[config.mk]
export PLATFORM = ihp-sg13g2
export DESIGN_NAME = store_buffer
export DESIGN_NICKNAME = d
export VERILOG_FILES = /design/src/rtl/store_buffer.sv
export SDC_FILE = /design/constraint.sdc
export NUM_CORES = 1
export LEC_CHECK = 0
export BUFFER_PORTS_ARGS = -buffer_cell sg13g2_buf_2
export CAP_MARGIN = 10
export CORE_AREA = 18 18 431 311
export DETAILED_ROUTE_END_ITERATION = 8
export DIE_AREA = 0 0 449 329
export PLACE_DENSITY_LB_ADDON = 0.15
export SYNTH_ARGS = -nofsm -noshare
export SYNTH_HDL_FRONTEND = slang
export SYNTH_SLANG_ARGS = --single-unit
[constraint.sdc]
create_clock -name clk -period 4.5 [get_ports clk]
set_input_delay 0.45 -clock clk [delete_from_list [all_inputs] [get_ports clk]]
set_output_delay 0.45 -clock clk [all_outputs]
set_load 0.01 [all_outputs]
[src/rtl/store_buffer.sv]
// Store buffer between the MEM stage and a single-port data memory: stores queue in a
// circular FIFO and drain on load-free cycles; loads forward from the youngest match.
module store_buffer #(
    parameter int DEPTH = 4,
    parameter int AW    = 32,
    parameter int DW    = 32
) (
    input  logic          clk,
    input  logic          rst_n,
    input  logic [AW-1:0] cpu_addr,
    input  logic [DW-1:0] cpu_wdata,
    input  logic          cpu_mem_write,
    input  logic          cpu_mem_read,
    output logic [DW-1:0] cpu_rdata,
    output logic          stall,
    output logic          empty,
    output logic [AW-1:0] mem_addr,
    output logic [DW-1:0] mem_wdata,
    output logic          mem_write,
    input  logic [DW-1:0] mem_rdata
);
    localparam int PW = $clog2(DEPTH);
    localparam int CW = $clog2(DEPTH + 1);

    typedef struct packed {
        logic [AW-3:0] word_addr;
        logic [DW-1:0] data;
    } entry_t;

    entry_t [DEPTH-1:0]        fifo;
    logic   [PW-1:0]           head, tail;
    logic   [CW-1:0]           count;
    logic                      full, push, pop;
    logic   [DEPTH-1:0]        hit;
    logic   [DEPTH-1:0][PW-1:0] age_idx;

    // Full is judged on the registered count only, so stall never sees the read port.
    assign full      = (count == CW'(DEPTH));
    assign push      = cpu_mem_write & ~full;
    assign pop       = ~cpu_mem_read & (count != '0);
    assign stall     = rst_n & cpu_mem_write & full;
    assign empty     = ~rst_n | (count == '0);
    assign mem_write = rst_n & pop;

    always_comb begin
        mem_addr  = cpu_addr;
        mem_wdata = cpu_wdata;
        if (pop) begin
            mem_addr  = {fifo[head].word_addr, 2'b00};
            mem_wdata = fifo[head].data;
        end
    end

    // Entries are examined by age: age 0 is the head (oldest), age count-1 the youngest.
    genvar g;
    for (g = 0; g < DEPTH; g++) begin : g_age
        assign age_idx[g] = head + PW'(g);
        assign hit[g]     = (CW'(g) < count) &&
                            (fifo[age_idx[g]].word_addr == cpu_addr[AW-1:2]);
    end

    always_comb begin
        cpu_rdata = mem_rdata;
        for (int i = 0; i < DEPTH; i++) begin
            if (hit[i]) cpu_rdata = fifo[age_idx[i]].data;
        end
    end

    always_ff @(posedge clk) begin
        if (!rst_n) begin
            head  <= '0;
            tail  <= '0;
            count <= '0;
        end else begin
            if (push) tail <= tail + PW'(1);
            if (pop)  head <= head + PW'(1);
            case ({push, pop})
                2'b10:   count <= count + CW'(1);
                2'b01:   count <= count - CW'(1);
                default: count <= count;
            endcase
        end
    end

    always_ff @(posedge clk) begin
        if (rst_n && push) fifo[tail] <= {cpu_addr[AW-1:2], cpu_wdata};
    end
endmodule

==> results.md, run 1 <==
- Status: completed
- Post-synthesis register bit count: 255
- Synthesis-to-layout area growth: 12.4%
- Maxcap violations: 0
- Post-synthesis sequential area ratio: 35.1%
- Post-DP HPWL: 78,400 um
- Post-layout nets: 2,563
- Antenna violations before repair: 0
- Tapcells: 0
- CP max FO: 8
- Setup crit start kind: flop
- Starting Density: 29.6%
- Slew Limit Fails: 0
- Synth warn: 1
- Final Critical Period: 4.06 ns
- Pins over their fanout limit: 0
- CTS resizes: 0
- Hold Crit Class: reg2reg
- Final clock skew: 0.00584 ns
- Largest net degree at the start of global routing: 9
- Boundary Pins: 199
- Fin Hold WS: 0.298 ns
- Slew headroom: 58.8%
- Total Wirelength: 95,900 um
- Worst Path Required: 4.05 ns
- Core box area: 120,000 um2
- Mean Syn Cell Area: 18.0 um2
- Post-CTS Hold Fix Bufs: 0
- Die Wd: 449 um
- Most common cell after layout, fill and taps aside: mux2_1
- CP arrival: 3.61 ns
- Latest clock arrival within the worst-skew pair: 0.27 ns
- Cell variety after synth: 36
- RSZ-0062 raised after global routing: false
- Reg clk slew, reported paths: 0.03 ns
- TritonCTS buffer count: 41
- Clk sinks: 255
- Row count: 77
- WS Path Type: reg2out
- WL per Instance: 38.9 um
- GR Util All Layers: 8.31%
- Die Y: 329 um
- Syn Inst Count: 1,972
- CTS Buffer Depth: 3
- Setup crit end kind: primary output
- Layout cell share with drive strength beyond 1: 10.6%
- Vias in the first global route: 17,100
- GP Congestion: 0.518
- N_diodes: 0
- Leakage: 5.22 uW
- Pwr dens: 249 nW/um2
- Root Buffer: buf_16
- Final Hold Fails: 0
- Pre-Repair DR Iteration Count: 4
- CTS tree: done
- Total gr overflow: 0
- Top_reg_cell synth: dfrbpq_1
- H-tree levels: 3
- Port-buffer cells: 198
- Slew @ Worst Pin: 1.03 ns
- Setup TNS: 0 ns
- VDD IR max: 11,700 uV
- Final period util: 90.2%
- Die area: 148,000 um2
- Vias per cell: 6.46
- Vias: 15,900
- Remaining antenna violation count after routing: 0
- Setup-failing EPs final: 0
- Post-CTS Setup Inserts: 0
- # DRC: 0
- First-pass GRT wire length: 139,000 um
- Mapped Area: 35,600 um2
- Most frequent cells in the layout: mux2_1, dfrbpq_1, tiehi
- Drt initial violations: 788
- Fmax: 246 MHz
[final cells by class]
class / instances / area (um2)
Fill cell: 7760 / 80000
Multi-Input combinational cell: 1399 / 19800
Sequential cell: 255 / 12500
Timing Repair Buffer: 438 / 3570
Clock buffer: 41 / 1860
Tie cell: 255 / 1850
Inverter: 73 / 397
Clock inverter: 1 / 5.44
[state kept, by name, summed over array words and instances, names as in the netlist]
register	flops
count	3
tail	2
fifo	248
head	2
[kinds of logic (layout without fill, tap and decap cells)]
family	count (synthesis)	count (layout)	share of synthesized area, %
buffers and inverters	317	553	9.16
and+or+nand+nor	455	455	11.6
muxes	487	487	30.3
xor gates and xnor gates	89	89	3.63
AOI/OAI and AO/OA	368	368	10.2
DFF	255	255	35.1
other	1	255	0.0204
[path summary, 6_finish.rpt]
kind / start / to / slack (ns) / cells past startpoint
hold / removal: fifo[229] / fifo[229] / 0.30 / 2
setup / recovery: head[0] / cpu_rdata[24] / 0.44 / 15
setup reg to reg: count[0] / fifo[138] / 2.01 / 6
hold reg to reg: fifo[229] / fifo[229] / 0.30 / 2
[synthesized netlist by cell type, types with 5 or more instances]
cell type  count  share of area [%]
mux2_1       389                 20
dfrbpq_1     255                 35
o21ai_1      179                4.6
buf_1        149                3.0
nand2_1      148                3.0
a21oi_1      123                3.1
mux4_1        97                 10
xnor2_1       83                3.4
inv_1         73                1.1
nor2b_1       70                1.8
and2_1        48                1.2
nand4_1       47                1.4
buf_2         46                1.2
a221oi_1      44                1.8
nor2_1        38               0.78
a22oi_1       19               0.58
nand3_1       19               0.48
or2_1         19               0.48
buf_8         17                1.1
nor3_1        17               0.43
buf_16        16                2.0
buf_4         16               0.65
nor4_1        13               0.40
nor4_2        10               0.61
nand2b_1       7               0.18
and4_1         6               0.24
xor2_1         6               0.24
or4_1          5               0.20
[stage by stage]
| step | worst slack (ns) | instances | utilization, % | total power, uW | cell area, um2 |
|---|---|---|---|---|---|
| global route | 0.0504 | 2462 | 33.3 | 10400 | 40000 |
| finish | 0.441 | 2462 | 33.3 | 9940 | 40000 |
| global placement | 0.653 | 2420 | 31.8 | 7840 | 38100 |
| detailed placement | 0.626 | 2420 | 31.8 | 7860 | 38100 |
| floorplan | 2.16 | 2226 | - | 6950 | 37400 |
| CTS | 0.270 | 2462 | 33.3 | 9970 | 40000 |
[report_power, final]
part	total (uW)	internal (uW)	switching (uW)
logic	3470	1760	1710
registers	4390	3950	444
clock network	2080	1330	744
[worst max-delay path, stage by stage (launching register included)]
cell and delay (ns):
dfrbpq_1 0.23, buf_2 0.19, buf_1 0.21, buf_1 0.21, buf_1 0.19, mux4_1 0.32, xnor2_1 0.09, nand2_1 0.13
or4_1 0.24, nor4_2 0.62, buf_4 0.32, buf_8 0.12, mux2_1 0.16, o21ai_1 0.09, a221oi_1 0.07, buf_2 0.12
[per-layer routing]
layer	global-route usage, %	part of all wire, %	wire, um
Metal3	14.9	49	47200
Metal5	0	0	0
Metal4	0.137	1.8	1740
Metal2	18.6	49	46900
Note: power is estimated with default switching activity, not from simulation.
==> inputs of run 2 (changes only) <==
--- a/config.mk
+++ b/config.mk
@@ -7,9 +7,9 @@
 export LEC_CHECK = 0
 export BUFFER_PORTS_ARGS = -buffer_cell sg13g2_buf_2
 export CAP_MARGIN = 10
-export CORE_AREA = 18 18 431 311
+export CORE_AREA = 18 18 380 275
 export DETAILED_ROUTE_END_ITERATION = 8
-export DIE_AREA = 0 0 449 329
+export DIE_AREA = 0 0 398 293
 export PLACE_DENSITY_LB_ADDON = 0.15
 export SYNTH_ARGS = -nofsm -noshare
 export SYNTH_HDL_FRONTEND = slang
==> run 2 against run 1 <==
  * Via count grew 1.1%
  * Cell area is essentially flat
  * Die area shrank 21%
  * Critical path depth is the same
  * Largest power group unchanged
  * Highest routed layer is now Metal5
  * Combinational power is essentially flat
  * Power shrank 0.44%
  * Sequential power is essentially flat
  * Wire length shrank 6.2%
  * Sequential share of layout area is essentially flat
  * Non-clock buffer count grew 1
==> results.md, run 2 (synthesized netlist as in run 1, its figures left out) <==
- Status: completed (unchanged)
- Setup crit start kind: flop (unchanged)
- WL per Instance: 36.5 um (was 38.9 um)
- Combinational share of power: 34.8% (was 34.9%)
- Internal: 7040 uW (about the same)
- CP max FO: 8 (unchanged)
- Starting Density: 38.8% (was 29.6%)
- Largest net degree at the start of global routing: 9 (unchanged)
- Sequential power share: 44.4% (was 44.2%)
- Setup-failing EPs final: 0 (unchanged)
- Sw Ratio: 28.9% (was 29.2%)
- RSZ-0062 raised after global routing: false (unchanged)
- Final Critical Period: 3.98 ns (was 4.06 ns)
- Pins over their fanout limit: 0 (unchanged)
- Final Hold Fails: 0 (unchanged)
- Total gr overflow: 0 (unchanged)
- Final period util: 88.5% (was 90.2%)
- CP arrival: 3.53 ns (was 3.61 ns)
- Setup crit end kind: primary output (unchanged)
- Core box area: 91,500 um2 (was 120,000 um2)
- Dpl ws: 0.809 ns (was 0.626 ns)
- Vias per cell: 6.53 (was 6.46)
- Worst Path Required: 4.05 ns (about the same)
- VDD IR max: 8150 uV (was 11,700 uV)
- Pre-Repair DR Iteration Count: 5 (was 4)
- CTS resizes: 0 (unchanged)
- Post-CTS Setup Inserts: 0 (unchanged)
- Tapcells: 0 (unchanged)
- Die Y: 293 um (was 329 um)
- CTS Buffer Depth: 3 (unchanged)
- Most common cell after layout, fill and taps aside: mux2_1 (unchanged)
- Slew @ Worst Pin: 0.792 ns (was 1.03 ns)
- Final clock skew: 0.00836 ns (was 0.00584 ns)
- Root Buffer: buf_16 (unchanged)
- Slew Limit Fails: 0 (unchanged)
- Pwr dens: 247 nW/um2 (was 249 nW/um2)
- Top Registers: fifo: 248 flops, count: 3 flops (unchanged)
- Drt initial violations: 872 (was 788)
- Largest register FFs: 248 (unchanged)
- Hold Crit Class: reg2reg (unchanged)
- Metal2 Routed Length: 43,300 um (was 46,900 um)
- Latest clock arrival within the worst-skew pair: 0.27 ns (about the same)
- Placed cells: 2,421 (was 2,420)
- TritonCTS buffer count: 41 (unchanged)
- Remaining antenna violation count after routing: 0 (unchanged)
- First-pass GRT wire length: 133,000 um (was 139,000 um)
- Sw power: 2860 uW (was 2900 uW)
- Final Total Pwr: 9900 uW (was 9940 uW)
- Die area: 117,000 um2 (was 148,000 um2)
- Fmax: 251 MHz (was 246 MHz)
- Synthesis-to-layout area growth: 12.5% (was 12.4%)
- Layout cell share with drive strength beyond 1: 10.7% (was 10.6%)
- Post-layout worst setup margin: 0.517 ns (was 0.441 ns)
- Post-layout nets: 2,564 (was 2,563)
- Setup TNS: 0 ns (unchanged)
- Leakage: 3.44 uW (was 5.22 uW)
- RR Startpoint: count[0] (unchanged)
- Most frequent cells in the layout: mux2_1, dfrbpq_1, tiehi (unchanged)
- Metal3 wire len: 43,400 um (was 47,200 um)
- Post-Route Utilization: 43.7% (was 33.3%)
- Row count: 67 (was 77)
- Post-CTS Hold Fix Bufs: 0 (unchanged)
- Vias: 16,100 (was 15,900)
- Antenna violations before repair: 0 (unchanged)
- WS Path Type: reg2out (unchanged)
- Clk pwr share: 20.8% (was 20.9%)
- H-tree levels: 3 (unchanged)
- Maxcap violations: 0 (unchanged)
- N_diodes: 0 (unchanged)
- Routed wl Metal4: 2450 um (was 1740 um)
- CTS tree: done (unchanged)
- Port-buffer cells: 198 (unchanged)
- Crit path from: head[0] (unchanged)
- Largest Register: fifo (unchanged)
- GP Congestion: 0.551 (was 0.518)
- Non-Filler Instances: 2,463 (was 2,462)
- Boundary Pins: 199 (unchanged)
- Vias in the first global route: 17,200 (was 17,100)
- Total Wirelength: 89,900 um (was 95,900 um)
- Slew headroom: 68.4% (was 58.8%)
- Die Wd: 398 um (was 449 um)
- Post-DP HPWL: 73,500 um (was 78,400 um)
- # DRC: 0 (unchanged)
- Clk sinks: 255 (unchanged)
- Hold Path Origin: fifo[101] (was fifo[229])
- GR Util All Layers: 9.94% (was 8.31%)
- Reg clk slew, reported paths: 0.03 ns (about the same)
## run 2: routing by layer
metal / track usage [%] / share of wire (%)
Metal2: 21.9 / 48
Metal3: 17.7 / 48
Metal4: 0.212 / 2.7
Metal5: 0.272 / 0.91
## run 2: final cells by class
type | count | area [um2]
clock inverter | 1 | 5.44
inverter | 73 | 397
tie | 255 | 1850
sequential | 255 | 12500
fill | 5521 | 51600
clock buffer | 41 | 1860
timing repair buffer | 439 | 3580
multi-input combinational | 1399 | 19800
## run 2: power by group through the flow
stage	Clock (uW)	Sequential [uW]	Combinational, uW
2_1_floorplan	0	4200	2750
3_3_place_gp	0	4390	3370
3_5_place_dp	0	4420	3390
4_1_cts	2090	4400	3420
5_1_grt	2170	4470	3720
6_report	2060	4400	3440
## run 2: path summary, 6_finish.rpt
check / slack [ns] / endpoint / depth (start not counted)
max: 0.52 / cpu_rdata[24] / 15
min: 0.30 / fifo[101] / 2
max reg2reg: 2.20 / fifo[233] / 7
min reg2reg: 0.30 / fifo[101] / 2
## run 2: stage by stage
step           area, um2  hold slack, ns
2_1_floorplan      37400           0.272
3_3_place_gp       38100           0.288
3_5_place_dp       38100           0.294
4_1_cts            40000           0.302
5_1_grt            40000           0.314
6_report           40000           0.303
## run 2: critical path: stages (launching register included)
cell      delay [ns]
dfrbpq_1        0.26
buf_2           0.21
buf_2           0.20
buf_1           0.22
mux2_1          0.22
mux2_1          0.14
a22oi_1         0.11
and4_1          0.18
nand4_1         0.26
nor4_2          0.59
buf_8           0.22
buf_4           0.15
mux2_1          0.19
o21ai_1         0.12
a221oi_1        0.07
buf_2           0.12
==> inputs of run 3 (changes only) <==
--- a/config.mk
+++ b/config.mk
@@ -7,9 +7,9 @@
 export LEC_CHECK = 0
 export BUFFER_PORTS_ARGS = -buffer_cell sg13g2_buf_2
 export CAP_MARGIN = 10
-export CORE_AREA = 18 18 380 275
+export CORE_AREA = 18 18 348 253
 export DETAILED_ROUTE_END_ITERATION = 8
-export DIE_AREA = 0 0 398 293
+export DIE_AREA = 0 0 366 271
 export PLACE_DENSITY_LB_ADDON = 0.15
 export SYNTH_ARGS = -nofsm -noshare
 export SYNTH_HDL_FRONTEND = slang
==> run 3 against run 2 <==
  * Power decreased by 0.49%
  * Non-clock buffer count decreased by 9
  * Setup slack got worse by 0.18 ns
  * Clock skew decreased by 0.0026 ns
  * Global-route usage increased by 1.1 points
  * Wire length decreased by 4.1%
==> results.md, run 3 (synthesized netlist as in run 1, its figures left out) <==
- Final Critical Period: 4.17 ns (was 3.98 ns)
- Top Registers: fifo: 248 flops, count: 3 flops (unchanged)
- Pwr dens: 247 nW/um2 (about the same)
- Die area: 99,200 um2 (was 117,000 um2)
- WL per Instance: 35.1 um (was 36.5 um)
- N_diodes: 0 (unchanged)
- Slowest-stage cell, CP: dfrbpq_1 (was nor4_2)
- Post-DP HPWL: 70,100 um (was 73,500 um)
- Largest Register: fifo (unchanged)
- Reg2Reg Depth: 7 (unchanged)
- Total gr overflow: 0 (unchanged)
- Hold Crit Class: reg2reg (unchanged)
- Worst Path Required: 4.05 ns (about the same)
- Boundary Pins: 199 (unchanged)
- Latest clock arrival within the worst-skew pair: 0.27 ns (about the same)
- Setup crit end kind: primary output (unchanged)
- Starting Density: 46.8% (was 38.8%)
- CTS Buffer Depth: 3 (unchanged)
- H-tree levels: 3 (unchanged)
- Endpoint, Worst Hold: fifo[104] (was fifo[101])
- Slew @ Worst Pin: 0.806 ns (was 0.792 ns)
- Post-CTS Setup Inserts: 0 (unchanged)
- Final clock skew: 0.00577 ns (was 0.00836 ns)
- Hold Path Origin: fifo[104] (was fifo[101])
- WP depth: 16 (was 15)
- Worst Hold Depth: 2 (unchanged)
- # DRC: 0 (unchanged)
- CTS resizes: 0 (unchanged)
- Slew Limit Fails: 0 (unchanged)
- Crit path buf inv count: 7 (was 6)
- Fmax: 240 MHz (was 251 MHz)
- Final period util: 92.6% (was 88.5%)
- Crit path largest cell delay: 0.28 ns (was 0.59 ns)
- Synthesis-to-layout area growth: 12.2% (was 12.5%)
- Layout cell share with drive strength beyond 1: 10.6% (was 10.7%)
- Setup-failing EPs final: 0 (unchanged)
- Total Wirelength: 86,200 um (was 89,900 um)
- Pins over their fanout limit: 0 (unchanged)
- Vias in the first global route: 16,700 (was 17,200)
- Die Y: 271 um (was 293 um)
- Leakage: 2.49 uW (was 3.44 uW)
- Antenna violations before repair: 0 (unchanged)
- GP Congestion: 0.580 (was 0.551)
- WS Path Type: reg2out (unchanged)
- Final Hold Fails: 0 (unchanged)
- Reg-to-reg setup timing slack: 2.06 ns (was 2.20 ns)
- Post-CTS Hold Fix Bufs: 0 (unchanged)
- Drt initial violations: 1,143 (was 872)
- Remaining antenna violation count after routing: 0 (unchanged)
- Status: completed (unchanged)
- Root Buffer: buf_16 (unchanged)
- CP arrival: 3.72 ns (was 3.53 ns)
- First-pass GRT wire length: 127,000 um (was 133,000 um)
- Largest register FFs: 248 (unchanged)
- CP max FO: 8 (unchanged)
- Post-layout nets: 2,555 (was 2,564)
- Most frequent cells in the layout: mux2_1, dfrbpq_1, tiehi (unchanged)
- Row count: 61 (was 67)
- Crit path from: head[1] (was head[0])
- TritonCTS buffer count: 41 (unchanged)
- Slew headroom: 67.9% (was 68.4%)
- Tapcells: 0 (unchanged)
- Pre-Repair DR Iteration Count: 5 (unchanged)
- RSZ-0062 raised after global routing: false (unchanged)
- Most common cell after layout, fill and taps aside: mux2_1 (unchanged)
- Largest net degree at the start of global routing: 9 (unchanged)
- Setup crit start kind: flop (unchanged)
- VDD IR max: 3620 uV (was 8150 uV)
- RR Startpoint: count[0] (unchanged)
- Vias: 16,200 (was 16,100)
- Cell family with most CP delay: buffers and inverters (unchanged)
- GR Util All Layers: 11.0% (was 9.94%)
- Post-route cell area: 39,900 um2 (was 40,000 um2)
- Clk sinks: 255 (unchanged)
- Reg clk slew, reported paths: 0.02 ns (was 0.03 ns)
- Setup TNS: 0 ns (unchanged)
- Placement Cell Area: 38,000 um2 (was 38,100 um2)
- Die Wd: 366 um (was 398 um)
- Port-buffer cells: 198 (unchanged)
- Maxcap violations: 0 (unchanged)
- Vias per cell: 6.59 (was 6.53)
- Critical-path cell list: buf_1 > buf_1 > buf_1 > buf_1 > mux4_1 > nand2b_1 > nand3_1 > nor4_1 > nand4_1 > nor4_2 > nand3_1 > nor2_2 > buf_1 > buf_1 > a221oi_1 > buf_2 (was buf_2 > buf_2 > buf_1 > mux2_1 > mux2_1 > a22oi_1 > and4_1 > nand4_1 > nor4_2 > buf_8 > buf_4 > mux2_1 > o21ai_1 > a221oi_1 > buf_2)
- Core box area: 76,000 um2 (was 91,500 um2)
- Capturing point of the worst reg2reg path: fifo[169] (was fifo[233])
- CTS tree: done (unchanged)
- Most used cell, CP: buf_1
## run 3: changes by cell type in the layout (fill, tap and decap cells not counted), sizes merged
| cell | before | now |
|---|---|---|
| buf | 480 | 471 |
## run 3: final cells by class
class	count	area, um2
fillers	4240	36100
multi-input cells	1399	19800
flip-flops and latches	255	12500
repair buffers	430	3490
clock buffers	41	1860
tie cells	255	1850
inverters	73	397
clock inverters	1	5.44
## run 3: power by group
part	switching [uW]	internal (uW)
logic	1660	1760
clock network	710	1330
registers	444	3950
## run 3: worst max-delay path by stage
| stage | end |
|---|---|
| 3_3_place_gp | cpu_rdata[24] |
| 6_report | cpu_rdata[26] |
| 2_1_floorplan | cpu_rdata[10] |
| 3_5_place_dp | cpu_rdata[26] |
| 4_1_cts | cpu_rdata[26] |
| 5_1_grt | cpu_rdata[26] |
## run 3: worst reg2reg max path: stages, from the launching register on
cell	delay, ns
dfrbpq_1	0.25
nor2_1	0.12
a21oi_1	0.28
nand4_1	0.74
buf_1	0.30
buf_1	0.26
buf_1	0.19
mux2_1	0.16
## run 3: through the flow
stage	std cells	utilization (%)	worst slack (ns)	total power, uW	hold slack, ns
after detailed placement	2412	50.0	0.705	7770	0.294
after floorplan	2226	-	2.16	6950	0.272
after global placement	2412	50.0	0.755	7710	0.287
final	2454	52.5	0.334	9850	0.298
after CTS	2454	52.5	0.361	9830	0.301
after global routing	2454	52.5	0.124	10300	0.318
## run 3: layer usage
metal   GRT usage, %  vias to the layer above  routed length [um]
Metal5         0.393                        -                1050
Metal4         0.247                       58                2860
Metal3          19.4                      473               41100
Metal2          24.5                     7559               41200
Metal1             -                     8082                   -
